### config.mk
export PLATFORM = ihp-sg13g2
export DESIGN_NAME = ddr3_bclk_training_ctrl_flat
export DESIGN_NICKNAME = d
export VERILOG_FILES = /design/src/rtl/ddr3_bclk_train_pkg.sv /design/src/rtl/ddr3_bclk_training_ctrl_if.sv /design/src/rtl/ddr3_bclk_window_tracker.sv /design/src/rtl/ddr3_bclk_training_ctrl.sv /design/src/flat_wrapper.sv
export SDC_FILE = /design/constraint.sdc
export NUM_CORES = 1
export LEC_CHECK = 0
export BUFFER_PORTS_ARGS = -buffer_cell sg13g2_buf_2
export CORE_UTILIZATION = 55
export CTS_CLUSTER_DIAMETER = 60
export DETAILED_ROUTE_END_ITERATION = 7
export PLACE_DENSITY = 0.76
export REMOVE_ABC_BUFFERS = 1
export SYNTH_ARGS = -nofsm -noshare
export SYNTH_HDL_FRONTEND = slang
export SYNTH_HIERARCHICAL = 1
export SYNTH_SLANG_ARGS = --single-unit
### constraint.sdc
create_clock -name FAB_CLK -period 2.3 [get_ports FAB_CLK]
set_input_delay 0.23 -clock FAB_CLK [delete_from_list [all_inputs] [get_ports FAB_CLK]]
set_output_delay 0.23 -clock FAB_CLK [all_outputs]
set_load 0.02 [all_outputs]
### src/rtl/ddr3_bclk_train_pkg.sv
// Shared definitions for the DDR3 BCLK training controller.
//   train_state_t   : controller FSM state encoding
//   PAT_A / PAT_B   : the two valid deserialised BCLK words
//   is_bclk_pattern : true when a word is one of the valid BCLK patterns
package ddr3_bclk_train_pkg;

    localparam logic [7:0] PAT_A = 8'h55;
    localparam logic [7:0] PAT_B = 8'hAA;

    typedef enum logic [3:0] {
        ST_IDLE,
        ST_LOAD,
        ST_CLEAR,
        ST_SETTLE,
        ST_SAMPLE,
        ST_EVAL,
        ST_STEP,
        ST_STEP_GAP,
        ST_CENTER,
        ST_CENTER_GAP,
        ST_FAIL_LOAD,
        ST_DONE,
        ST_FAIL
    } train_state_t;

    function automatic logic is_bclk_pattern(input logic [7:0] word);
        return (word == PAT_A) || (word == PAT_B);
    endfunction

endpackage

### src/rtl/ddr3_bclk_training_ctrl_if.sv
// Bundle of the training handshake (to the PHY sequencer) and the IOD lane
// signals (RX data, eye flags, delay-line controls).
//   modport master : sequencer / IOD side (drives start, RX data, flags)
//   modport slave  : the training controller
interface ddr3_bclk_training_ctrl_if #(
    parameter int unsigned TAP_W = 7
);
    logic             TRAIN_START;
    logic             TRAIN_BUSY;
    logic             TRAIN_DONE;
    logic             TRAIN_FAIL;
    logic [TAP_W-1:0] WIN_START;
    logic [TAP_W:0]   WIN_WIDTH;
    logic [TAP_W-1:0] FINAL_TAP;
    logic [7:0]       RX_DATA;
    logic             EYE_MONITOR_EARLY;
    logic             EYE_MONITOR_LATE;
    logic             DELAY_LINE_OUT_OF_RANGE;
    logic             DELAY_LINE_MOVE;
    logic             DELAY_LINE_DIRECTION;
    logic             DELAY_LINE_LOAD;
    logic             EYE_MONITOR_CLEAR_FLAGS;

    modport master (
        output TRAIN_START, RX_DATA, EYE_MONITOR_EARLY, EYE_MONITOR_LATE,
               DELAY_LINE_OUT_OF_RANGE,
        input  TRAIN_BUSY, TRAIN_DONE, TRAIN_FAIL, WIN_START, WIN_WIDTH,
               FINAL_TAP, DELAY_LINE_MOVE, DELAY_LINE_DIRECTION,
               DELAY_LINE_LOAD, EYE_MONITOR_CLEAR_FLAGS
    );

    modport slave (
        input  TRAIN_START, RX_DATA, EYE_MONITOR_EARLY, EYE_MONITOR_LATE,
               DELAY_LINE_OUT_OF_RANGE,
        output TRAIN_BUSY, TRAIN_DONE, TRAIN_FAIL, WIN_START, WIN_WIDTH,
               FINAL_TAP, DELAY_LINE_MOVE, DELAY_LINE_DIRECTION,
               DELAY_LINE_LOAD, EYE_MONITOR_CLEAR_FLAGS
    );
endinterface

### src/rtl/ddr3_bclk_window_tracker.sv
// Tracks the current and the best contiguous run of passing taps.
//   clk, rst_n     : clock, synchronous active-low reset
//   clr            : clear all window state (new training run)
//   eval, pass     : one tap verdict per eval pulse, for tap cur_tap
//   best_start/len : registered best window
//   best_*_nxt     : best window including the verdict being presented now,
//                    so the FSM can decide the sweep outcome in the same cycle
module ddr3_bclk_window_tracker #(
    parameter int unsigned TAP_W = 7
) (
    input  logic             clk,
    input  logic             rst_n,
    input  logic             clr,
    input  logic             eval,
    input  logic             pass,
    input  logic [TAP_W-1:0] cur_tap,
    output logic [TAP_W-1:0] best_start,
    output logic [TAP_W:0]   best_len,
    output logic [TAP_W-1:0] best_start_nxt,
    output logic [TAP_W:0]   best_len_nxt
);
    import ddr3_bclk_train_pkg::*;

    logic [TAP_W-1:0] cur_start;
    logic [TAP_W-1:0] cur_start_nxt;
    logic [TAP_W:0]   cur_len;
    logic [TAP_W:0]   cur_len_nxt;

    always_comb begin
        cur_start_nxt  = cur_start;
        cur_len_nxt    = cur_len;
        best_start_nxt = best_start;
        best_len_nxt   = best_len;
        if (eval) begin
            if (pass) begin
                if (cur_len == '0) begin
                    cur_start_nxt = cur_tap;
                end
                cur_len_nxt = cur_len + (TAP_W+1)'(1);
            end else begin
                cur_len_nxt = '0;
            end
            // Strictly greater: on equal length the earlier window is kept.
            if (cur_len_nxt > best_len) begin
                best_start_nxt = cur_start_nxt;
                best_len_nxt   = cur_len_nxt;
            end
        end
    end

    always_ff @(posedge clk) begin
        if (!rst_n || clr) begin
            cur_start  <= '0;
            cur_len    <= '0;
            best_start <= '0;
            best_len   <= '0;
        end else begin
            cur_start  <= cur_start_nxt;
            cur_len    <= cur_len_nxt;
            best_start <= best_start_nxt;
            best_len   <= best_len_nxt;
        end
    end

endmodule

### src/rtl/ddr3_bclk_training_ctrl.sv
// Fabric-side BCLK training controller. Sweeps the IOD RX delay line from
// tap 0 upward, grades each tap from RX_DATA and the eye-monitor flags,
// finds the widest passing window and parks the line at its centre.
//   FAB_CLK : fabric clock (same as IOD RX_CLK)
//   RESET_N : synchronous active-low reset
//   bus     : training handshake + IOD lane signals (slave side)
module ddr3_bclk_training_ctrl #(
    parameter int unsigned NUM_TAPS   = 128,
    parameter int unsigned TAP_W      = 7,
    parameter int unsigned SETTLE_CYC = 8,
    parameter int unsigned SAMPLE_CYC = 16,
    parameter int unsigned MIN_WINDOW = 4
) (
    input logic FAB_CLK,
    input logic RESET_N,
    ddr3_bclk_training_ctrl_if.slave bus
);
    import ddr3_bclk_train_pkg::*;

    localparam int unsigned CNT_MAX = (SETTLE_CYC > SAMPLE_CYC) ? SETTLE_CYC : SAMPLE_CYC;
    localparam int unsigned CNT_W   = $clog2(CNT_MAX + 1);
    localparam logic [TAP_W-1:0] LAST_TAP = TAP_W'(NUM_TAPS - 1);

    train_state_t     state;
    logic [CNT_W-1:0] cnt;
    logic [TAP_W-1:0] cur_tap;
    logic [TAP_W-1:0] centre_tap;
    logic [7:0]       first_word;
    logic             data_ok;
    logic             eye_seen;

    logic             busy_r, done_r, fail_r;
    logic             move_r, dir_r, load_r, clear_r;
    logic [TAP_W-1:0] win_start_r, final_tap_r;
    logic [TAP_W:0]   win_width_r;

    logic             eye_now;
    logic             tap_pass;
    logic             start_accept;
    logic             eval;
    logic [TAP_W-1:0] best_start, best_start_nxt;
    logic [TAP_W:0]   best_len, best_len_nxt;

    assign eye_now      = bus.EYE_MONITOR_EARLY | bus.EYE_MONITOR_LATE;
    assign eval         = (state == ST_EVAL);
    // Flags raised in the EVAL cycle itself still disqualify the tap.
    assign tap_pass     = data_ok & ~eye_seen & ~eye_now & ~bus.DELAY_LINE_OUT_OF_RANGE;
    assign start_accept = bus.TRAIN_START &&
                          (state == ST_IDLE || state == ST_DONE || state == ST_FAIL);

    ddr3_bclk_window_tracker #(
        .TAP_W (TAP_W)
    ) u_tracker (
        .clk            (FAB_CLK),
        .rst_n          (RESET_N),
        .clr            (start_accept),
        .eval           (eval),
        .pass           (tap_pass),
        .cur_tap        (cur_tap),
        .best_start     (best_start),
        .best_len       (best_len),
        .best_start_nxt (best_start_nxt),
        .best_len_nxt   (best_len_nxt)
    );

    always_ff @(posedge FAB_CLK) begin
        if (!RESET_N) begin
            state       <= ST_IDLE;
            cnt         <= '0;
            cur_tap     <= '0;
            centre_tap  <= '0;
            first_word  <= '0;
            data_ok     <= 1'b0;
            eye_seen    <= 1'b0;
            busy_r      <= 1'b0;
            done_r      <= 1'b0;
            fail_r      <= 1'b0;
            move_r      <= 1'b0;
            dir_r       <= 1'b0;
            load_r      <= 1'b0;
            clear_r     <= 1'b0;
            win_start_r <= '0;
            win_width_r <= '0;
            final_tap_r <= '0;
        end else begin
            move_r  <= 1'b0;
            load_r  <= 1'b0;
            clear_r <= 1'b0;
            case (state)
                ST_IDLE, ST_DONE, ST_FAIL: begin
                    if (start_accept) begin
                        state   <= ST_LOAD;
                        load_r  <= 1'b1;
                        busy_r  <= 1'b1;
                        done_r  <= 1'b0;
                        fail_r  <= 1'b0;
                        // Up-direction is set here so it is already stable
                        // ahead of every sweep MOVE.
                        dir_r   <= 1'b1;
                        cur_tap <= '0;
                    end
                end
                ST_LOAD: begin
                    state   <= ST_CLEAR;
                    clear_r <= 1'b1;
                end
                ST_CLEAR: begin
                    state    <= ST_SETTLE;
                    cnt      <= '0;
                    eye_seen <= 1'b0;
                end
                ST_SETTLE: begin
                    eye_seen <= eye_seen | eye_now;
                    if (cnt == CNT_W'(SETTLE_CYC - 1)) begin
                        state <= ST_SAMPLE;
                        cnt   <= '0;
                    end else begin
                        cnt <= cnt + CNT_W'(1);
                    end
                end
                ST_SAMPLE: begin
                    eye_seen <= eye_seen | eye_now;
                    if (cnt == '0) begin
                        first_word <= bus.RX_DATA;
                        data_ok    <= is_bclk_pattern(bus.RX_DATA);
                    end else if (bus.RX_DATA != first_word) begin
                        data_ok <= 1'b0;
                    end
                    if (cnt == CNT_W'(SAMPLE_CYC - 1)) begin
                        state <= ST_EVAL;
                        cnt   <= '0;
                    end else begin
                        cnt <= cnt + CNT_W'(1);
                    end
                end
                ST_EVAL: begin
                    if (!bus.DELAY_LINE_OUT_OF_RANGE && cur_tap < LAST_TAP) begin
                        state  <= ST_STEP;
                        move_r <= 1'b1;
                    end else if (best_len_nxt < (TAP_W+1)'(MIN_WINDOW)) begin
                        state  <= ST_FAIL_LOAD;
                        load_r <= 1'b1;
                        dir_r  <= 1'b0;
                    end else begin
                        state      <= ST_CENTER;
                        centre_tap <= best_start_nxt + TAP_W'(best_len_nxt >> 1);
                        dir_r      <= 1'b0;
                    end
                end
                ST_STEP: begin
                    state <= ST_STEP_GAP;
                end
                ST_STEP_GAP: begin
                    state   <= ST_CLEAR;
                    cur_tap <= cur_tap + TAP_W'(1);
                    clear_r <= 1'b1;
                end
                ST_CENTER: begin
                    if (cur_tap == centre_tap) begin
                        state       <= ST_DONE;
                        busy_r      <= 1'b0;
                        done_r      <= 1'b1;
                        win_start_r <= best_start;
                        win_width_r <= best_len;
                        final_tap_r <= cur_tap;
                    end else begin
                        state   <= ST_CENTER_GAP;
                        move_r  <= 1'b1;
                        cur_tap <= cur_tap - TAP_W'(1);
                    end
                end
                ST_CENTER_GAP: begin
                    state <= ST_CENTER;
                end
                ST_FAIL_LOAD: begin
                    state       <= ST_FAIL;
                    cur_tap     <= '0;
                    busy_r      <= 1'b0;
                    fail_r      <= 1'b1;
                    win_start_r <= best_start;
                    win_width_r <= best_len;
                    final_tap_r <= '0;
                end
                default: begin
                    state <= ST_IDLE;
                end
            endcase
        end
    end

    assign bus.TRAIN_BUSY              = busy_r;
    assign bus.TRAIN_DONE              = done_r;
    assign bus.TRAIN_FAIL              = fail_r;
    assign bus.WIN_START               = win_start_r;
    assign bus.WIN_WIDTH               = win_width_r;
    assign bus.FINAL_TAP               = final_tap_r;
    assign bus.DELAY_LINE_MOVE         = move_r;
    assign bus.DELAY_LINE_DIRECTION    = dir_r;
    assign bus.DELAY_LINE_LOAD         = load_r;
    assign bus.EYE_MONITOR_CLEAR_FLAGS = clear_r;

endmodule
### src/flat_wrapper.sv
// flat-port wrapper written by rule: the top's interface ports become plain ports
module ddr3_bclk_training_ctrl_flat import ddr3_bclk_train_pkg::*;
#(
    parameter int unsigned NUM_TAPS   = 128,
    parameter int unsigned TAP_W      = 7,
    parameter int unsigned SETTLE_CYC = 8,
    parameter int unsigned SAMPLE_CYC = 16,
    parameter int unsigned MIN_WINDOW = 4
)
  (FAB_CLK, RESET_N, bus_TRAIN_START, bus_RX_DATA, bus_EYE_MONITOR_EARLY, bus_EYE_MONITOR_LATE, bus_DELAY_LINE_OUT_OF_RANGE, bus_TRAIN_BUSY, bus_TRAIN_DONE, bus_TRAIN_FAIL, bus_WIN_START, bus_WIN_WIDTH, bus_FINAL_TAP, bus_DELAY_LINE_MOVE, bus_DELAY_LINE_DIRECTION, bus_DELAY_LINE_LOAD, bus_EYE_MONITOR_CLEAR_FLAGS);
  ddr3_bclk_training_ctrl_if #(.TAP_W(TAP_W)) bus_i ();
  input logic FAB_CLK;
  input logic RESET_N;
  input wire logic [$bits(bus_i.TRAIN_START)-1:0] bus_TRAIN_START;
  input wire logic [$bits(bus_i.RX_DATA)-1:0] bus_RX_DATA;
  input wire logic [$bits(bus_i.EYE_MONITOR_EARLY)-1:0] bus_EYE_MONITOR_EARLY;
  input wire logic [$bits(bus_i.EYE_MONITOR_LATE)-1:0] bus_EYE_MONITOR_LATE;
  input wire logic [$bits(bus_i.DELAY_LINE_OUT_OF_RANGE)-1:0] bus_DELAY_LINE_OUT_OF_RANGE;
  output wire logic [$bits(bus_i.TRAIN_BUSY)-1:0] bus_TRAIN_BUSY;
  output wire logic [$bits(bus_i.TRAIN_DONE)-1:0] bus_TRAIN_DONE;
  output wire logic [$bits(bus_i.TRAIN_FAIL)-1:0] bus_TRAIN_FAIL;
  output wire logic [$bits(bus_i.WIN_START)-1:0] bus_WIN_START;
  output wire logic [$bits(bus_i.WIN_WIDTH)-1:0] bus_WIN_WIDTH;
  output wire logic [$bits(bus_i.FINAL_TAP)-1:0] bus_FINAL_TAP;
  output wire logic [$bits(bus_i.DELAY_LINE_MOVE)-1:0] bus_DELAY_LINE_MOVE;
  output wire logic [$bits(bus_i.DELAY_LINE_DIRECTION)-1:0] bus_DELAY_LINE_DIRECTION;
  output wire logic [$bits(bus_i.DELAY_LINE_LOAD)-1:0] bus_DELAY_LINE_LOAD;
  output wire logic [$bits(bus_i.EYE_MONITOR_CLEAR_FLAGS)-1:0] bus_EYE_MONITOR_CLEAR_FLAGS;
  assign bus_i.TRAIN_START = bus_TRAIN_START;
  assign bus_i.RX_DATA = bus_RX_DATA;
  assign bus_i.EYE_MONITOR_EARLY = bus_EYE_MONITOR_EARLY;
  assign bus_i.EYE_MONITOR_LATE = bus_EYE_MONITOR_LATE;
  assign bus_i.DELAY_LINE_OUT_OF_RANGE = bus_DELAY_LINE_OUT_OF_RANGE;
  assign bus_TRAIN_BUSY = bus_i.TRAIN_BUSY;
  assign bus_TRAIN_DONE = bus_i.TRAIN_DONE;
  assign bus_TRAIN_FAIL = bus_i.TRAIN_FAIL;
  assign bus_WIN_START = bus_i.WIN_START;
  assign bus_WIN_WIDTH = bus_i.WIN_WIDTH;
  assign bus_FINAL_TAP = bus_i.FINAL_TAP;
  assign bus_DELAY_LINE_MOVE = bus_i.DELAY_LINE_MOVE;
  assign bus_DELAY_LINE_DIRECTION = bus_i.DELAY_LINE_DIRECTION;
  assign bus_DELAY_LINE_LOAD = bus_i.DELAY_LINE_LOAD;
  assign bus_EYE_MONITOR_CLEAR_FLAGS = bus_i.EYE_MONITOR_CLEAR_FLAGS;
  ddr3_bclk_training_ctrl #(.NUM_TAPS(NUM_TAPS), .TAP_W(TAP_W), .SETTLE_CYC(SETTLE_CYC), .SAMPLE_CYC(SAMPLE_CYC), .MIN_WINDOW(MIN_WINDOW)) u_core (.FAB_CLK(FAB_CLK), .RESET_N(RESET_N), .bus(bus_i));
endmodule
-- Word level (Yosys, flattened, before mapping)
Index checks and enable logic that the tools add are counted.
- $add $sub $neg: 5
- magnitude comparators: 3
- equality and inequality tests: 24
- mux-type cells: 47
- bitwise gates (word level): 10
- reductions and logical operators: 33
- operators by type and width (cell ; count):
    $mux 7 ; 8
    $mux 8 ; 5
    $pmux 4 s10 ; 1
    $pmux 7 s2 ; 2
    $pmux 7 s4 ; 1
    $eq 4x4->1 const B ; 5
    $reduce_and 3->1 ; 6
    $eq 4x3->1 const B ; 4
    $mux 4 ; 4
    $pmux 8 s2 ; 1
    $pmux 5 s3 ; 1
    $mux 1 ; 13
    $pmux 1 s2 ; 6
    $reduce_bool 2->1 ; 6
    $mux 5 ; 2
    $add 8x1->8 const B ; 1
    $eq 4x2->1 const B ; 2
    $eq 8x7->1 const B ; 1
    $eq 8x8->1 const B ; 1
    $gt 8x8->1 ; 1
    $logic_not 8->1 ; 1
    $lt 8x3->1 const B ; 1
    $ne 8x8->1 ; 1
    $reduce_and 2->1 ; 4
    25 further kinds ; 44
- bits in registers: 92
- input bits: 14
- output and inout bits: 29
- word-level logic and storage cells: 143

-- Logic depth before layout (Yosys ltp)
Gate-level depths: netlist (run 1).
- depth after elaboration: 13
- mapped depth: 20
- mapped depth without buffers: 15

-- Cells and area by module
The synthesis (run 1) kept the hierarchy.
- by module, submodules not included (module ; times used ; cells each ; area each (um^2)):
    ddr3_bclk_training_ctrl ; 1 ; 451 ; 6890.4
    ddr3_bclk_window_tracker ; 1 ; 216 ; 3412.8

-- Least setup slack after synthesis (run 1)
Ideal clock, no wire load.
- path kind: input-to-reg
- from: input port bus_DELAY_LINE_OUT_OF_RANGE
- to: register u_core.centre_tap[6]
- library setup time: 0.128 ns
- data arrival time: 2.315 ns
- setup slack: -0.143 ns
- cell stages on the path: 19
- buffers on the path: 4
- path through: nand2b_1 nor4_1 buf_8 nand2_1 mux2_2 a22oi_1 and3_1 a221oi_1 buf_4 buf_8 o21ai_1 nand2_1 buf_1 a21o_1 a221oi_1 nor2_1 a221oi_1 xnor2_1 a21oi_1
- cells in the longest elaborated chain, start to end: 10
- elaborated cells on any way between the ends: 17
- RTL lines (what ; RTL line ; text):
    start: declaration ; flat_wrapper.sv:18 ; input wire logic [$bits(bus_i.DELAY_LINE_OUT_OF_RANGE)-1:0] bus_DELAY_LINE_OUT_OF_RANGE;
    $not 1->1 (*) ; ddr3_bclk_training_ctrl.sv:47 ; assign tap_pass = data_ok & ~eye_seen & ~eye_now & ~bus.DELAY_LINE_OUT_OF_RANGE;
    $and 1x1->1 (*) ; ddr3_bclk_training_ctrl.sv:47 ;
    net u_core.tap_pass ; ddr3_bclk_training_ctrl.sv:38 ; logic tap_pass;
    $mux 8 (*) ; ddr3_bclk_window_tracker.sv:35 ; if (pass) begin
    $mux 8 (*) ; ddr3_bclk_window_tracker.sv:34 ; if (eval) begin
    $gt 8x8->1 ; ddr3_bclk_window_tracker.sv:44 ; if (cur_len_nxt > best_len) begin
    $mux 8 (*) ; ddr3_bclk_window_tracker.sv:44 ;
    $mux 8 (*) ; ddr3_bclk_window_tracker.sv:34 ;
    net u_core.best_len_nxt[4] ; ddr3_bclk_training_ctrl.sv:42 ; logic [TAP_W:0] best_len, best_len_nxt;
    $lt 8x3->1 ; ddr3_bclk_training_ctrl.sv:140 ; end else if (best_len_nxt < (TAP_W+1)'(MIN_WINDOW)) begin
    $not 1->1 (no source line) ; n/a ;
    $reduce_and 3->1 (no source line) ; n/a ;
    end signal: assignment ; ddr3_bclk_training_ctrl.sv:146 ; centre_tap <= best_start_nxt + TAP_W'(best_len_nxt >> 1);
    end: declaration ; ddr3_bclk_training_ctrl.sv:27 ; logic [TAP_W-1:0] centre_tap;
Mark *: on every way through the listed nets, which the timed path passes. The rest lies on a longest branch. The select of a mux whose other input is x is not followed.
A chain may end at the register's enable or synchronous reset.

-- Worst setup path in the final report (run 1)
- from: register u_core.u_tracker.cur_len[1]
- to: register u_core.centre_tap[6]
- cells in the longest elaborated chain, start to end: 9
- elaborated cells on any way between the ends: 15
- RTL lines (what ; RTL line ; text):
    start: declaration ; ddr3_bclk_window_tracker.sv:26 ; logic [TAP_W:0] cur_len;
    start signal: assignment ; ddr3_bclk_window_tracker.sv:59 ; cur_len <= cur_len_nxt;
    $add 8x1->8 (*) ; ddr3_bclk_window_tracker.sv:39 ; cur_len_nxt = cur_len + (TAP_W+1)'(1);
    $mux 8 (*) ; ddr3_bclk_window_tracker.sv:35 ;
    $mux 8 (*) ; ddr3_bclk_window_tracker.sv:34 ;
    $gt 8x8->1 ; ddr3_bclk_window_tracker.sv:44 ;
    $mux 8 (*) ; ddr3_bclk_window_tracker.sv:44 ;
    $mux 8 (*) ; ddr3_bclk_window_tracker.sv:34 ;
    net u_core.best_len_nxt[2] ; ddr3_bclk_training_ctrl.sv:42 ;
    $lt 8x3->1 ; ddr3_bclk_training_ctrl.sv:140 ;
    $not 1->1 (no source line) ; n/a ;
    $reduce_and 3->1 (no source line) ; n/a ;
Marked as above.

==> metrics.md, run 1 <==
| Metric | Value |
|---|---|
| Outcome | `complete, but fails checks` |
| Violated checks | `max-fanout violations, negative setup slack` |
| CP top delay family | `compound AO/OA/AOI/OAI gates` |
| Pre-CTS WS | `-0.381 ns` |
| Share of layout cells above drive strength 1 | `13.4%` |
| Pre-Repair DR Iteration Count | `4` |
| Crit path cell chain | `buf_1 > nand4_1 > buf_1 > o21ai_1 > a21o_1 > and3_1 > a221oi_1 > buf_2 > buf_8 > o21ai_1 > nand2_2 > a21o_1 > a221oi_1 > nor2_1 > a221oi_1 > xnor2_1 > a21oi_1` |
| Vias after detailed routing | `5575` |
| Tap cells | `0` |
| Max Root-Sink Buffers | `2` |
| Vias/cell | `5.98` |
| Critical Path End Type | `flop` |
| Post-DRT Antenna Nets | `0` |
| Clock transition at path regs | `0.04 ns` |
| Final Hold Viols | `0` |
| Antenna Cells | `0` |
| Nets@finish | `945` |
| Cts hold-fix bufs | `0` |
| Vias in the first global route | `5361` |
| Area post-placement | `11700 µm²` |
| Clock Skews | `0.00656 ns` |
| Rel. slew slack | `87.1%` |
| Leak | `409 nW` |
| Post-Syn Area per Cell | `15.5 µm²` |
| CP max FO | `5` |
| PD cells | `323 nW/µm²` |
| Detailed-route wire length | `20800 µm` |
| Die area | `29500 µm²` |
| CP startpoint | `u_core/u_tracker/cur_len[1]$_SDFFE_PP0P_` |
| Sink Count | `92` |
| Synth-to-Final Area Change | `21.3%` |
| Power, Total | `4.03 mW` |
| Gate Count Post-Synth | `666` |
| First-pass GRT wire length | `33300 µm` |
| Num rows | `35` |
| Global route overflow | `0` |
| RSZ-0062 raised after global routing | `true` |
| Global Route Usage Sum | `9.68%` |
| IO Count | `43` |
| Initial antenna violation count | `0` |
| Die Ht | `172 µm` |
| Post-synthesis instance area | `10300 µm²` |
| WL/cell | `22.3 µm` |
| Critical Path Slowest Stage Cell | `dfrbpq_1` |
| Worst VDD drop | `4.91 mV` |
| Actual slew at the worst max-slew pin | `0.323 ns` |
| Max_cap viols | `0` |
| Final setup margin | `-0.167 ns` |
| CTS root buffer | `buf_4` |
| Hold path start | `bus_RX_DATA[1]` |
| Hold/Removal Path Class | `in2reg` |
| Tcrit/Tclk final | `107%` |
| Area of the core | `18000 µm²` |
| Residual DRC count | `0` |
| Wl on Metal2 | `11000 µm` |
| CP required | `2.53 ns` |
| Setup violations, final | `10` |
| HPWL after detailed placement | `15300 µm` |
| Max-slew violations | `0` |
| WS Path Type | `reg2reg` |
| Min cycle time layout | `2.47 ns` |
| CTS tree | `done` |
| CP most frequent cell | `a221oi_1` |
| Clk Latency, worst-skew pair | `0.34 ns` |
| H-tree depth | `4` |
| Largest net degree at the start of global routing | `17` |
| Num CTS Buffers | `17` |
| Number of port buffers | `42` |
| Synth warn | `5` |
| DR WL Metal4 | `1500 µm` |
| WHS | `0.0852 ns` |
| R2R Path Start | `u_core/u_tracker/cur_len[1]$_SDFFE_PP0P_` |
| Crit path arrival time | `2.69 ns` |
| Critical Path Start Type | `flop` |
| WL Metal3 | `8200 µm` |
| Initial Util | `57.1%` |
| GP Congestion | `0.487` |
| Slowest stage delay, CP | `0.23 ns` |
| Final Instance Area | `12500 µm²` |
| Die width | `172 µm` |
| Iter 0 DRT Violations | `545` |
| Max-fanout violation count | `1` |
| Crit path buf inv count | `4` |
| Fmax | `405 MHz` |
state kept, by name, summed over array words and instances, names as in the netlist, 4 cells and up:
| signal | count |
|---|---|
| u_core/u_tracker/best_start | 7 |
| u_core/bus.WIN_WIDTH | 8 |
| u_core/cnt | 5 |
| u_core/cur_tap | 7 |
| u_core/u_tracker/cur_len | 8 |
| u_core/state | 4 |
| u_core/first_word | 8 |
| u_core/centre_tap | 7 |
| u_core/bus.FINAL_TAP | 7 |
| u_core/u_tracker/cur_start | 7 |
| u_core/u_tracker/best_len | 8 |
| u_core/bus.WIN_START | 7 |
placed cells by master (no fill, tap or decap), types with 3 or more instances in the layout:
cell	count
a21o_1	12
a21oi_1	72
a21oi_2	9
a221oi_1	4
a22oi_1	18
and2_1	18
and3_1	5
and4_1	3
buf_1	137
buf_2	58
buf_4	4
buf_8	19
dfrbpq_1	90
inv_1	29
mux2_1	17
nand2_1	76
nand2_2	14
nand2b_1	28
nand3_1	16
nand3b_1	16
nand4_1	6
nor2_1	41
nor2_2	3
nor2b_1	10
nor3_1	18
nor4_1	11
nor4_2	3
o21ai_1	43
or2_1	7
or4_1	4
tiehi	92
xnor2_1	20
xor2_1	14
final cells by class:
cell class | count | area [µm²]
tie | 92 | 668
sequential | 92 | 4510
multi-input combinational | 502 | 5130
clock buffer | 17 | 392
fill | 894 | 5550
timing repair buffer | 201 | 1630
inverter | 25 | 136
clock inverter | 4 | 21.8
final timing paths:
kind                                          endpoint  slack [ns]  cells past startpoint
setup / recovery     u_core/centre_tap[6]$_SDFFE_PN0P_       -0.17                     17
hold reg to reg   u_core/bus.WIN_START[1]$_SDFFE_PN0P_        0.30                      2
setup reg to reg     u_core/centre_tap[6]$_SDFFE_PN0P_       -0.17                     17
hold / removal       u_core/first_word[1]$_SDFFE_PN0P_        0.09                      3
metrics by stage:
stage          std cells  utilization (%)  setup TNS, ns
6_report             933             69.2          -1.13
5_1_grt              933             69.2          -2.58
4_1_cts              931             68.7         -0.293
3_5_place_dp         879             64.6          -3.11
3_3_place_gp         879             64.6          -2.47
2_1_floorplan        711                -          -4.60
repair_timing:
item                                    CTS  global route
resized for setup                        20            21
pin swaps                                23            26
endpoints found under the setup margin    9            11
setup buffers                            31            12
tightest hold or removal path, cell delays in order:
cell and delay [ns]:
buf_2 0.07, nand2_1 0.04, a21oi_1 0.05
power by group:
group,total [mW],switching (mW),internal [mW]
sequential,2.34,0.0547,2.29
clock,0.951,0.420,0.530
combinational,0.742,0.461,0.281
total,4.03,0.935,3.10
routing by layer:
metal | track usage, % | vias to the layer above | share of wire (%)
Metal1 | - | 2802 | -
Metal2 | 26.1 | 2493 | 53
Metal3 | 13.5 | 276 | 39
Metal4 | 0.508 | 4 | 7.2
Metal5 | 0 | - | 0.10
No activity file was read; power rests on OpenSTA's default activity.
==> inputs of run 2 (changes only) <==
Settings changed: CELL_PAD_IN_SITES_DETAIL_PLACEMENT set to 1, CELL_PAD_IN_SITES_GLOBAL_PLACEMENT set to 1, CORE_UTILIZATION 55 to 44, SKIP_LAST_GASP set to 1.
==> run 2 against run 1 <==
Effect of this change: setup slack lost 0.088 ns; final cell count shrank 0.32%; fmax shrank 3.5%; clock-buffer cell count is the same; utilization shrank 14 points; first-iteration DRC count shrank 45%; critical path depth is the same; register-to-register slack lost 0.09 ns; sequential share of layout area shrank 0.85 points; critical endpoint unchanged; the flow still finishes with violations (max-fanout violations, negative setup slack); critical path type unchanged; routed wire length grew 10%; largest power group unchanged.
==> metrics.md, run 2 (synthesis gave the netlist of run 1 again) <==
| Metric | Value |
|---|---|
| Outcome | `complete, but fails checks` |
| Violated checks | `max-fanout violations, negative setup slack` |
| RSZ-0062 raised after global routing | `true` |
| Final Instance Area | `12800 µm²` |
| H-tree depth | `4` |
| Critical Path Slowest Stage Cell | `a221oi_1` |
| Vias after detailed routing | `5380` |
| WL/cell | `24.7 µm` |
| IO Count | `43` |
| Number of port buffers | `42` |
| Max_cap viols | `0` |
| Final Hold Viols | `0` |
| Slowest stage delay, CP | `0.28 ns` |
| CP required | `2.48 ns` |
| Tcrit/Tclk final | `111%` |
| Min cycle time layout | `2.55 ns` |
| Final cell count without fillers | `930` |
| Num CTS Buffers | `17` |
| Clock transition at path regs | `0.03 ns` |
| Vias/cell | `5.78` |
| Wl on Metal2 | `13400 µm` |
| Num rows | `40` |
| Power, Total | `4.65 mW` |
| Largest net degree at the start of global routing | `17` |
| First-pass GRT wire length | `36100 µm` |
| GP Congestion | `0.500` |
| Antenna Cells | `0` |
| Iter 0 DRT Violations | `299` |
| Share of layout cells above drive strength 1 | `13.5%` |
| Die width | `188 µm` |
| Area post-placement | `11700 µm²` |
| PD cells | `363 nW/µm²` |
| Sink Count | `92` |
| DR WL Metal4 | `389 µm` |
| Crit path cell chain | `and4_2 > buf_1 > mux2_2 > a22oi_1 > and3_1 > a221oi_1 > buf_4 > buf_2 > nand3b_1 > nand2_2 > a21o_1 > a221oi_1 > buf_2 > nor2_2 > a221oi_1 > xnor2_1 > a21oi_1` |
| Final setup margin | `-0.255 ns` |
| Commonest non-fill, non-tap cells in the layout | `137 x buf_1, 92 x tiehi, 89 x dfrbpq_1` |
| Detailed-route wire length | `22900 µm` |
| Max-slew violations | `0` |
| Nets@finish | `942` |
| CTS tree | `done` |
| Vias in the first global route | `5606` |
| CTS root buffer | `buf_8` |
| FF-to-FF path depth | `17` |
| Setup violations, final | `9` |
| HPWL after detailed placement | `17600 µm` |
| R2R Path Start | `u_core/u_tracker/cur_len[3]$_SDFFE_PP0P_` |
| Max-fanout violation count | `1` |
| Fillers | `1650` |
| Leak | `606 nW` |
| Clk Latency, worst-skew pair | `0.31 ns` |
| Crit path arrival time | `2.74 ns` |
| Clock Skews | `0.0179 ns` |
| Max Root-Sink Buffers | `2` |
| WL Metal3 | `9130 µm` |
| Area of the core | `23100 µm²` |
| WS Path Type | `reg2reg` |
| Rel. slew slack | `86.4%` |
| Crit path buf inv count | `4` |
| CP most frequent cell | `a221oi_1` |
| Hold/Removal Path Class | `in2reg` |
| Global Route Usage Sum | `8.70%` |
| Critical Path End Type | `flop` |
| Tap cells | `0` |
| Residual DRC count | `0` |
| Pre-Repair DR Iteration Count | `4` |
| CP max FO | `8` |
| Initial antenna violation count | `0` |
| Leading cell type in the layout, fill and taps excluded | `buf_1` |
| Die area | `35300 µm²` |
| Cts hold-fix bufs | `0` |
| Die Ht | `188 µm` |
| Worst reg2reg setup slack | `-0.25 ns` |
| Hold Crit Endpoint | `u_core/first_word[1]$_SDFFE_PN0P_` |
| Initial Util | `44.6%` |
| Hold path start | `bus_RX_DATA[1]` |
| Fmax | `391 MHz` |
| Actual slew at the worst max-slew pin | `0.342 ns` |
| Worst VDD drop | `11.8 mV` |
| CP top delay family | `compound AO/OA/AOI/OAI gates` |
| Worst R2R End | `u_core/centre_tap[6]$_SDFFE_PN0P_` |
| Placed insts | `886` |
| Synth-to-Final Area Change | `24.2%` |
| Global route overflow | `0` |
| Post-DRT Antenna Nets | `0` |
| Critical Path Start Type | `flop` |
| Hold Path Depth | `3` |
[run 2: cell count changes in the layout (fill, tap and decap cells not counted), moves of 2 or more]
| cell | change |
|---|---|
| a21oi_1 | +2 |
| a21oi_2 | -2 |
| buf_16 | +16 |
| buf_8 | -18 |
| nor2_1 | -3 |
| nor2_2 | +3 |
[run 2: how the worst max path moves through the flow]
stage | slack (ns) | endpoint | cells past startpoint | startpoint
after floorplan | -0.64 | u_core/centre_tap[6]$_SDFFE_PN0P_ | 14 | bus_DELAY_LINE_OUT_OF_RANGE
after global placement | -0.36 | u_core/centre_tap[3]$_SDFFE_PN0P_ | 19 | bus_DELAY_LINE_OUT_OF_RANGE
after detailed placement | -0.45 | u_core/centre_tap[3]$_SDFFE_PN0P_ | 19 | bus_DELAY_LINE_OUT_OF_RANGE
after CTS | -0.16 | u_core/centre_tap[4]$_SDFFE_PN0P_ | 20 | u_core/data_ok$_SDFFE_PN0P_
after global routing | -0.42 | u_core/centre_tap[6]$_SDFFE_PN0P_ | 17 | u_core/u_tracker/cur_len[3]$_SDFFE_PP0P_
final | -0.25 | u_core/centre_tap[6]$_SDFFE_PN0P_ | 17 | u_core/u_tracker/cur_len[3]$_SDFFE_PP0P_
[run 2: layout make-up]
| type | count | area (µm²) | area share [%] |
|---|---|---|---|
| clock buffers | 17 | 749 | 5.86 |
| clock inverters | 4 | 21.8 | 0.170 |
| inverters | 25 | 136 | 1.06 |
| multi-input cells | 502 | 5140 | 40.2 |
| flip-flops and latches | 92 | 4510 | 35.3 |
| tie cells | 92 | 668 | 5.22 |
| repair buffers | 198 | 1570 | 12.3 |
[run 2: power by group]
| part | internal (mW) | switching, mW |
|---|---|---|
| combinational | 0.283 | 0.469 |
| sequential | 2.29 | 0.0608 |
| clock | 1.05 | 0.499 |
| total | 3.62 | 1.03 |
[run 2: metal layers]
| metal | share of wire, % | GRT usage (%) | up-vias |
|---|---|---|---|
| Metal5 | 0 | 0 | - |
| Metal4 | 1.7 | 0 | 0 |
| Metal3 | 40 | 12.5 | 73 |
| Metal2 | 58 | 23.6 | 2515 |
| Metal1 | - | - | 2792 |
[run 2: per-stage QoR]
stage          hold slack, ns  utilization, %  TNS (ns)  setup WS [ns]
6_report                0.138            55.4     -1.54         -0.255
2_1_floorplan           0.266               -     -4.60         -0.636
4_1_cts                 0.114            54.8     -1.19         -0.160
3_5_place_dp            0.292            50.7     -3.77         -0.446
3_3_place_gp            0.285            50.7     -3.14         -0.364
5_1_grt                 0.136            55.4     -3.06         -0.416
[run 2: repair_timing]
item / 4_1_cts / 5_1_grt
setup endpoints to repair: 9 / 9
pin swaps: 22 / 18
resized for setup: 21 / 19
setup buffers: 13 / 11
[run 2: tightest hold or removal path: stages]
cell and delay [ns]:
buf_2 0.07, nand2_1 0.04, a21oi_1 0.05
==> inputs of run 3 (changes only) <==
Settings changed: SKIP_CTS_REPAIR_TIMING set to 1.
==> run 3 against run 2 <==
Effect of this change: the flow still finishes with violations (max-fanout violations, negative setup slack); first-iteration DRC count fell by 12%; register-to-register slack got worse by 0.04 ns; clock-buffer cell count stayed put; non-clock buffer count shrank 5; largest cell class unchanged; largest power group unchanged.
==> metrics.md, run 3 (synthesis gave the netlist of run 1 again) <==
| Metric | Value |
|---|---|
| CP required | `2.48 ns` |
| WL/cell | `24.3 µm` |
| Antenna Cells | `0` |
| GP Congestion | `0.500` |
| Clock power frac | `33.2%` |
| Residual DRC count | `0` |
| Sink Count | `92` |
| Max-slew violations | `0` |
| Critical Path Slowest Stage Cell | `a221oi_1` |
| Critical Path Start Type | `flop` |
| CP max FO | `8` |
| Vias after detailed routing | `5363` |
| WL Metal3 | `9080 µm` |
| Post-DRT Antenna Nets | `0` |
| Final setup margin | `-0.293 ns` |
| H-tree depth | `4` |
| Tcrit/Tclk final | `113%` |
| Synth-to-Final Area Change | `23.8%` |
| Hold/Removal Path Class | `in2reg` |
| Die width | `188 µm` |
| Max_cap viols | `0` |
| Logic pwr share | `16.2%` |
| Initial Util | `44.6%` |
| Leading cell type in the layout, fill and taps excluded | `buf_1` |
| Vias/cell | `5.80` |
| P_int | `3.62 mW` |
| Multi-input logic area | `5130 µm²` |
| Max-fanout violation count | `1` |
| Final cell count without fillers | `925` |
| Die area | `35300 µm²` |
| Pre-Repair DR Iteration Count | `4` |
| Critical Path End Type | `flop` |
| Violated checks | `max-fanout violations, negative setup slack` |
| Num CTS Buffers | `17` |
| Final Util | `55.3%` |
| WS Path Type | `reg2reg` |
| First-pass GRT wire length | `35600 µm` |
| NetSw | `1.03 mW` |
| DR WL Metal4 | `447 µm` |
| Global route overflow | `0` |
| Clock transition at path regs | `0.03 ns` |
| Slowest stage delay, CP | `0.21 ns` |
| Crit path buf inv count | `3` |
| Nets@finish | `937` |
| Crit path arrival time | `2.77 ns` |
| Outcome | `complete, but fails checks` |
| HPWL after detailed placement | `17600 µm` |
| Commonest non-fill, non-tap cells in the layout | `134 x buf_1, 92 x tiehi, 89 x dfrbpq_1` |
| Global Route Usage Sum | `8.55%` |
| Max Used Layer | `Metal4` |
| CTS tree | `done` |
| Initial antenna violation count | `0` |
| Iter 0 DRT Violations | `263` |
| Largest net degree at the start of global routing | `17` |
| Fmax | `386 MHz` |
| IO Count | `43` |
| Wl on Metal2 | `13000 µm` |
| CTS root buffer | `buf_8` |
| Leak | `609 nW` |
| Num rows | `40` |
| Actual slew at the worst max-slew pin | `0.338 ns` |
| Flop pwr share | `50.6%` |
| Max Root-Sink Buffers | `2` |
| Crit path cell chain | `nand2b_1 > nor4_2 > buf_4 > nand2b_1 > mux2_2 > a22oi_1 > and3_1 > a221oi_1 > buf_4 > buf_1 > o21ai_1 > nand2_1 > a21o_1 > a221oi_1 > nor2_2 > a221oi_1 > xnor2_1 > a21oi_1` |
| Number of port buffers | `42` |
| Rel. slew slack | `86.5%` |
| Final Hold Viols | `0` |
| Vias in the first global route | `5581` |
| PD cells | `365 nW/µm²` |
| Fillers | `1651` |
| Detailed-route wire length | `22500 µm` |
| CP most frequent cell | `a221oi_1` |
| RSZ-0062 raised after global routing | `true` |
| Area of the core | `23100 µm²` |
| Share of layout cells above drive strength 1 | `13.3%` |
| Clk Latency, worst-skew pair | `0.31 ns` |
| Min cycle time layout | `2.59 ns` |
| Tap cells | `0` |
| Placed insts | `886` |
| CP top delay family | `compound AO/OA/AOI/OAI gates` |
| Die Ht | `188 µm` |
| Setup violations, final | `9` |
| Switching part of the total power | `22.1%` |
| Register Area | `4510 µm²` |
| Worst VDD drop | `13.8 mV` |
| Clock Skews | `0.0183 ns` |
## run 3: layout make-up
cell class | instances | area share [%]
repair buffers | 193 | 12.0
clock buffers | 17 | 5.88
clock inverters | 4 | 0.171
flip-flops and latches | 92 | 35.4
tie cells | 92 | 5.24
multi-input cells | 502 | 40.3
inverters | 25 | 1.07
## run 3: path summary, 6_finish.rpt
kind | depth (start not counted) | from | slack, ns | endpoint
worst max-delay path | 18 | u_core/data_ok$_SDFFE_PN0P_ | -0.29 | u_core/centre_tap[6]$_SDFFE_PN0P_
worst max register to register | 18 | u_core/data_ok$_SDFFE_PN0P_ | -0.29 | u_core/centre_tap[6]$_SDFFE_PN0P_
worst min-delay path | 3 | bus_RX_DATA[1] | 0.14 | u_core/first_word[1]$_SDFFE_PN0P_
worst min register to register | 2 | u_core/bus.WIN_WIDTH[4]$_SDFFE_PN0P_ | 0.29 | u_core/bus.WIN_WIDTH[4]$_SDFFE_PN0P_
## run 3: worst reg2reg max path, stage delays in order, from the launching register on
cell	delay (ns)
dfrbpq_2	0.18
nand2b_1	0.07
nor4_2	0.15
buf_4	0.15
nand2b_1	0.08
mux2_2	0.16
a22oi_1	0.10
and3_1	0.14
a221oi_1	0.13
buf_4	0.14
buf_1	0.08
o21ai_1	0.14
nand2_1	0.12
a21o_1	0.13
a221oi_1	0.21
nor2_2	0.07
a221oi_1	0.18
xnor2_1	0.14
a21oi_1	0.08
## run 3: routing by layer
| metal | up-vias | global-route usage, % |
|---|---|---|
| Metal1 | 2782 | - |
| Metal2 | 2508 | 22.9 |
| Metal3 | 73 | 12.5 |
| Metal4 | 0 | 0 |
| Metal5 | - | 0 |
## run 3: power groups by stage
stage               clock, mW  combinational [mW]  sequential (mW)
floorplan                   0               0.455             2.40
global placement            0               0.707             2.37
detailed placement          0               0.736             2.37
CTS                      1.58               0.742             2.35
global route             1.64               0.839             2.36
finish                   1.54               0.755             2.35
## run 3: through the flow
stage | area [µm²] | TNS, ns | hold slack [ns] | setup WS (ns) | power, mW
after global routing | 12800 | -2.96 | 0.137 | -0.427 | 4.84
after CTS | 12500 | -2.86 | 0.114 | -0.352 | 4.67
after detailed placement | 11700 | -3.77 | 0.292 | -0.446 | 3.11
after global placement | 11700 | -3.14 | 0.285 | -0.364 | 3.07
after floorplan | 10300 | -4.60 | 0.266 | -0.636 | 2.85
final | 12800 | -1.57 | 0.138 | -0.293 | 4.65
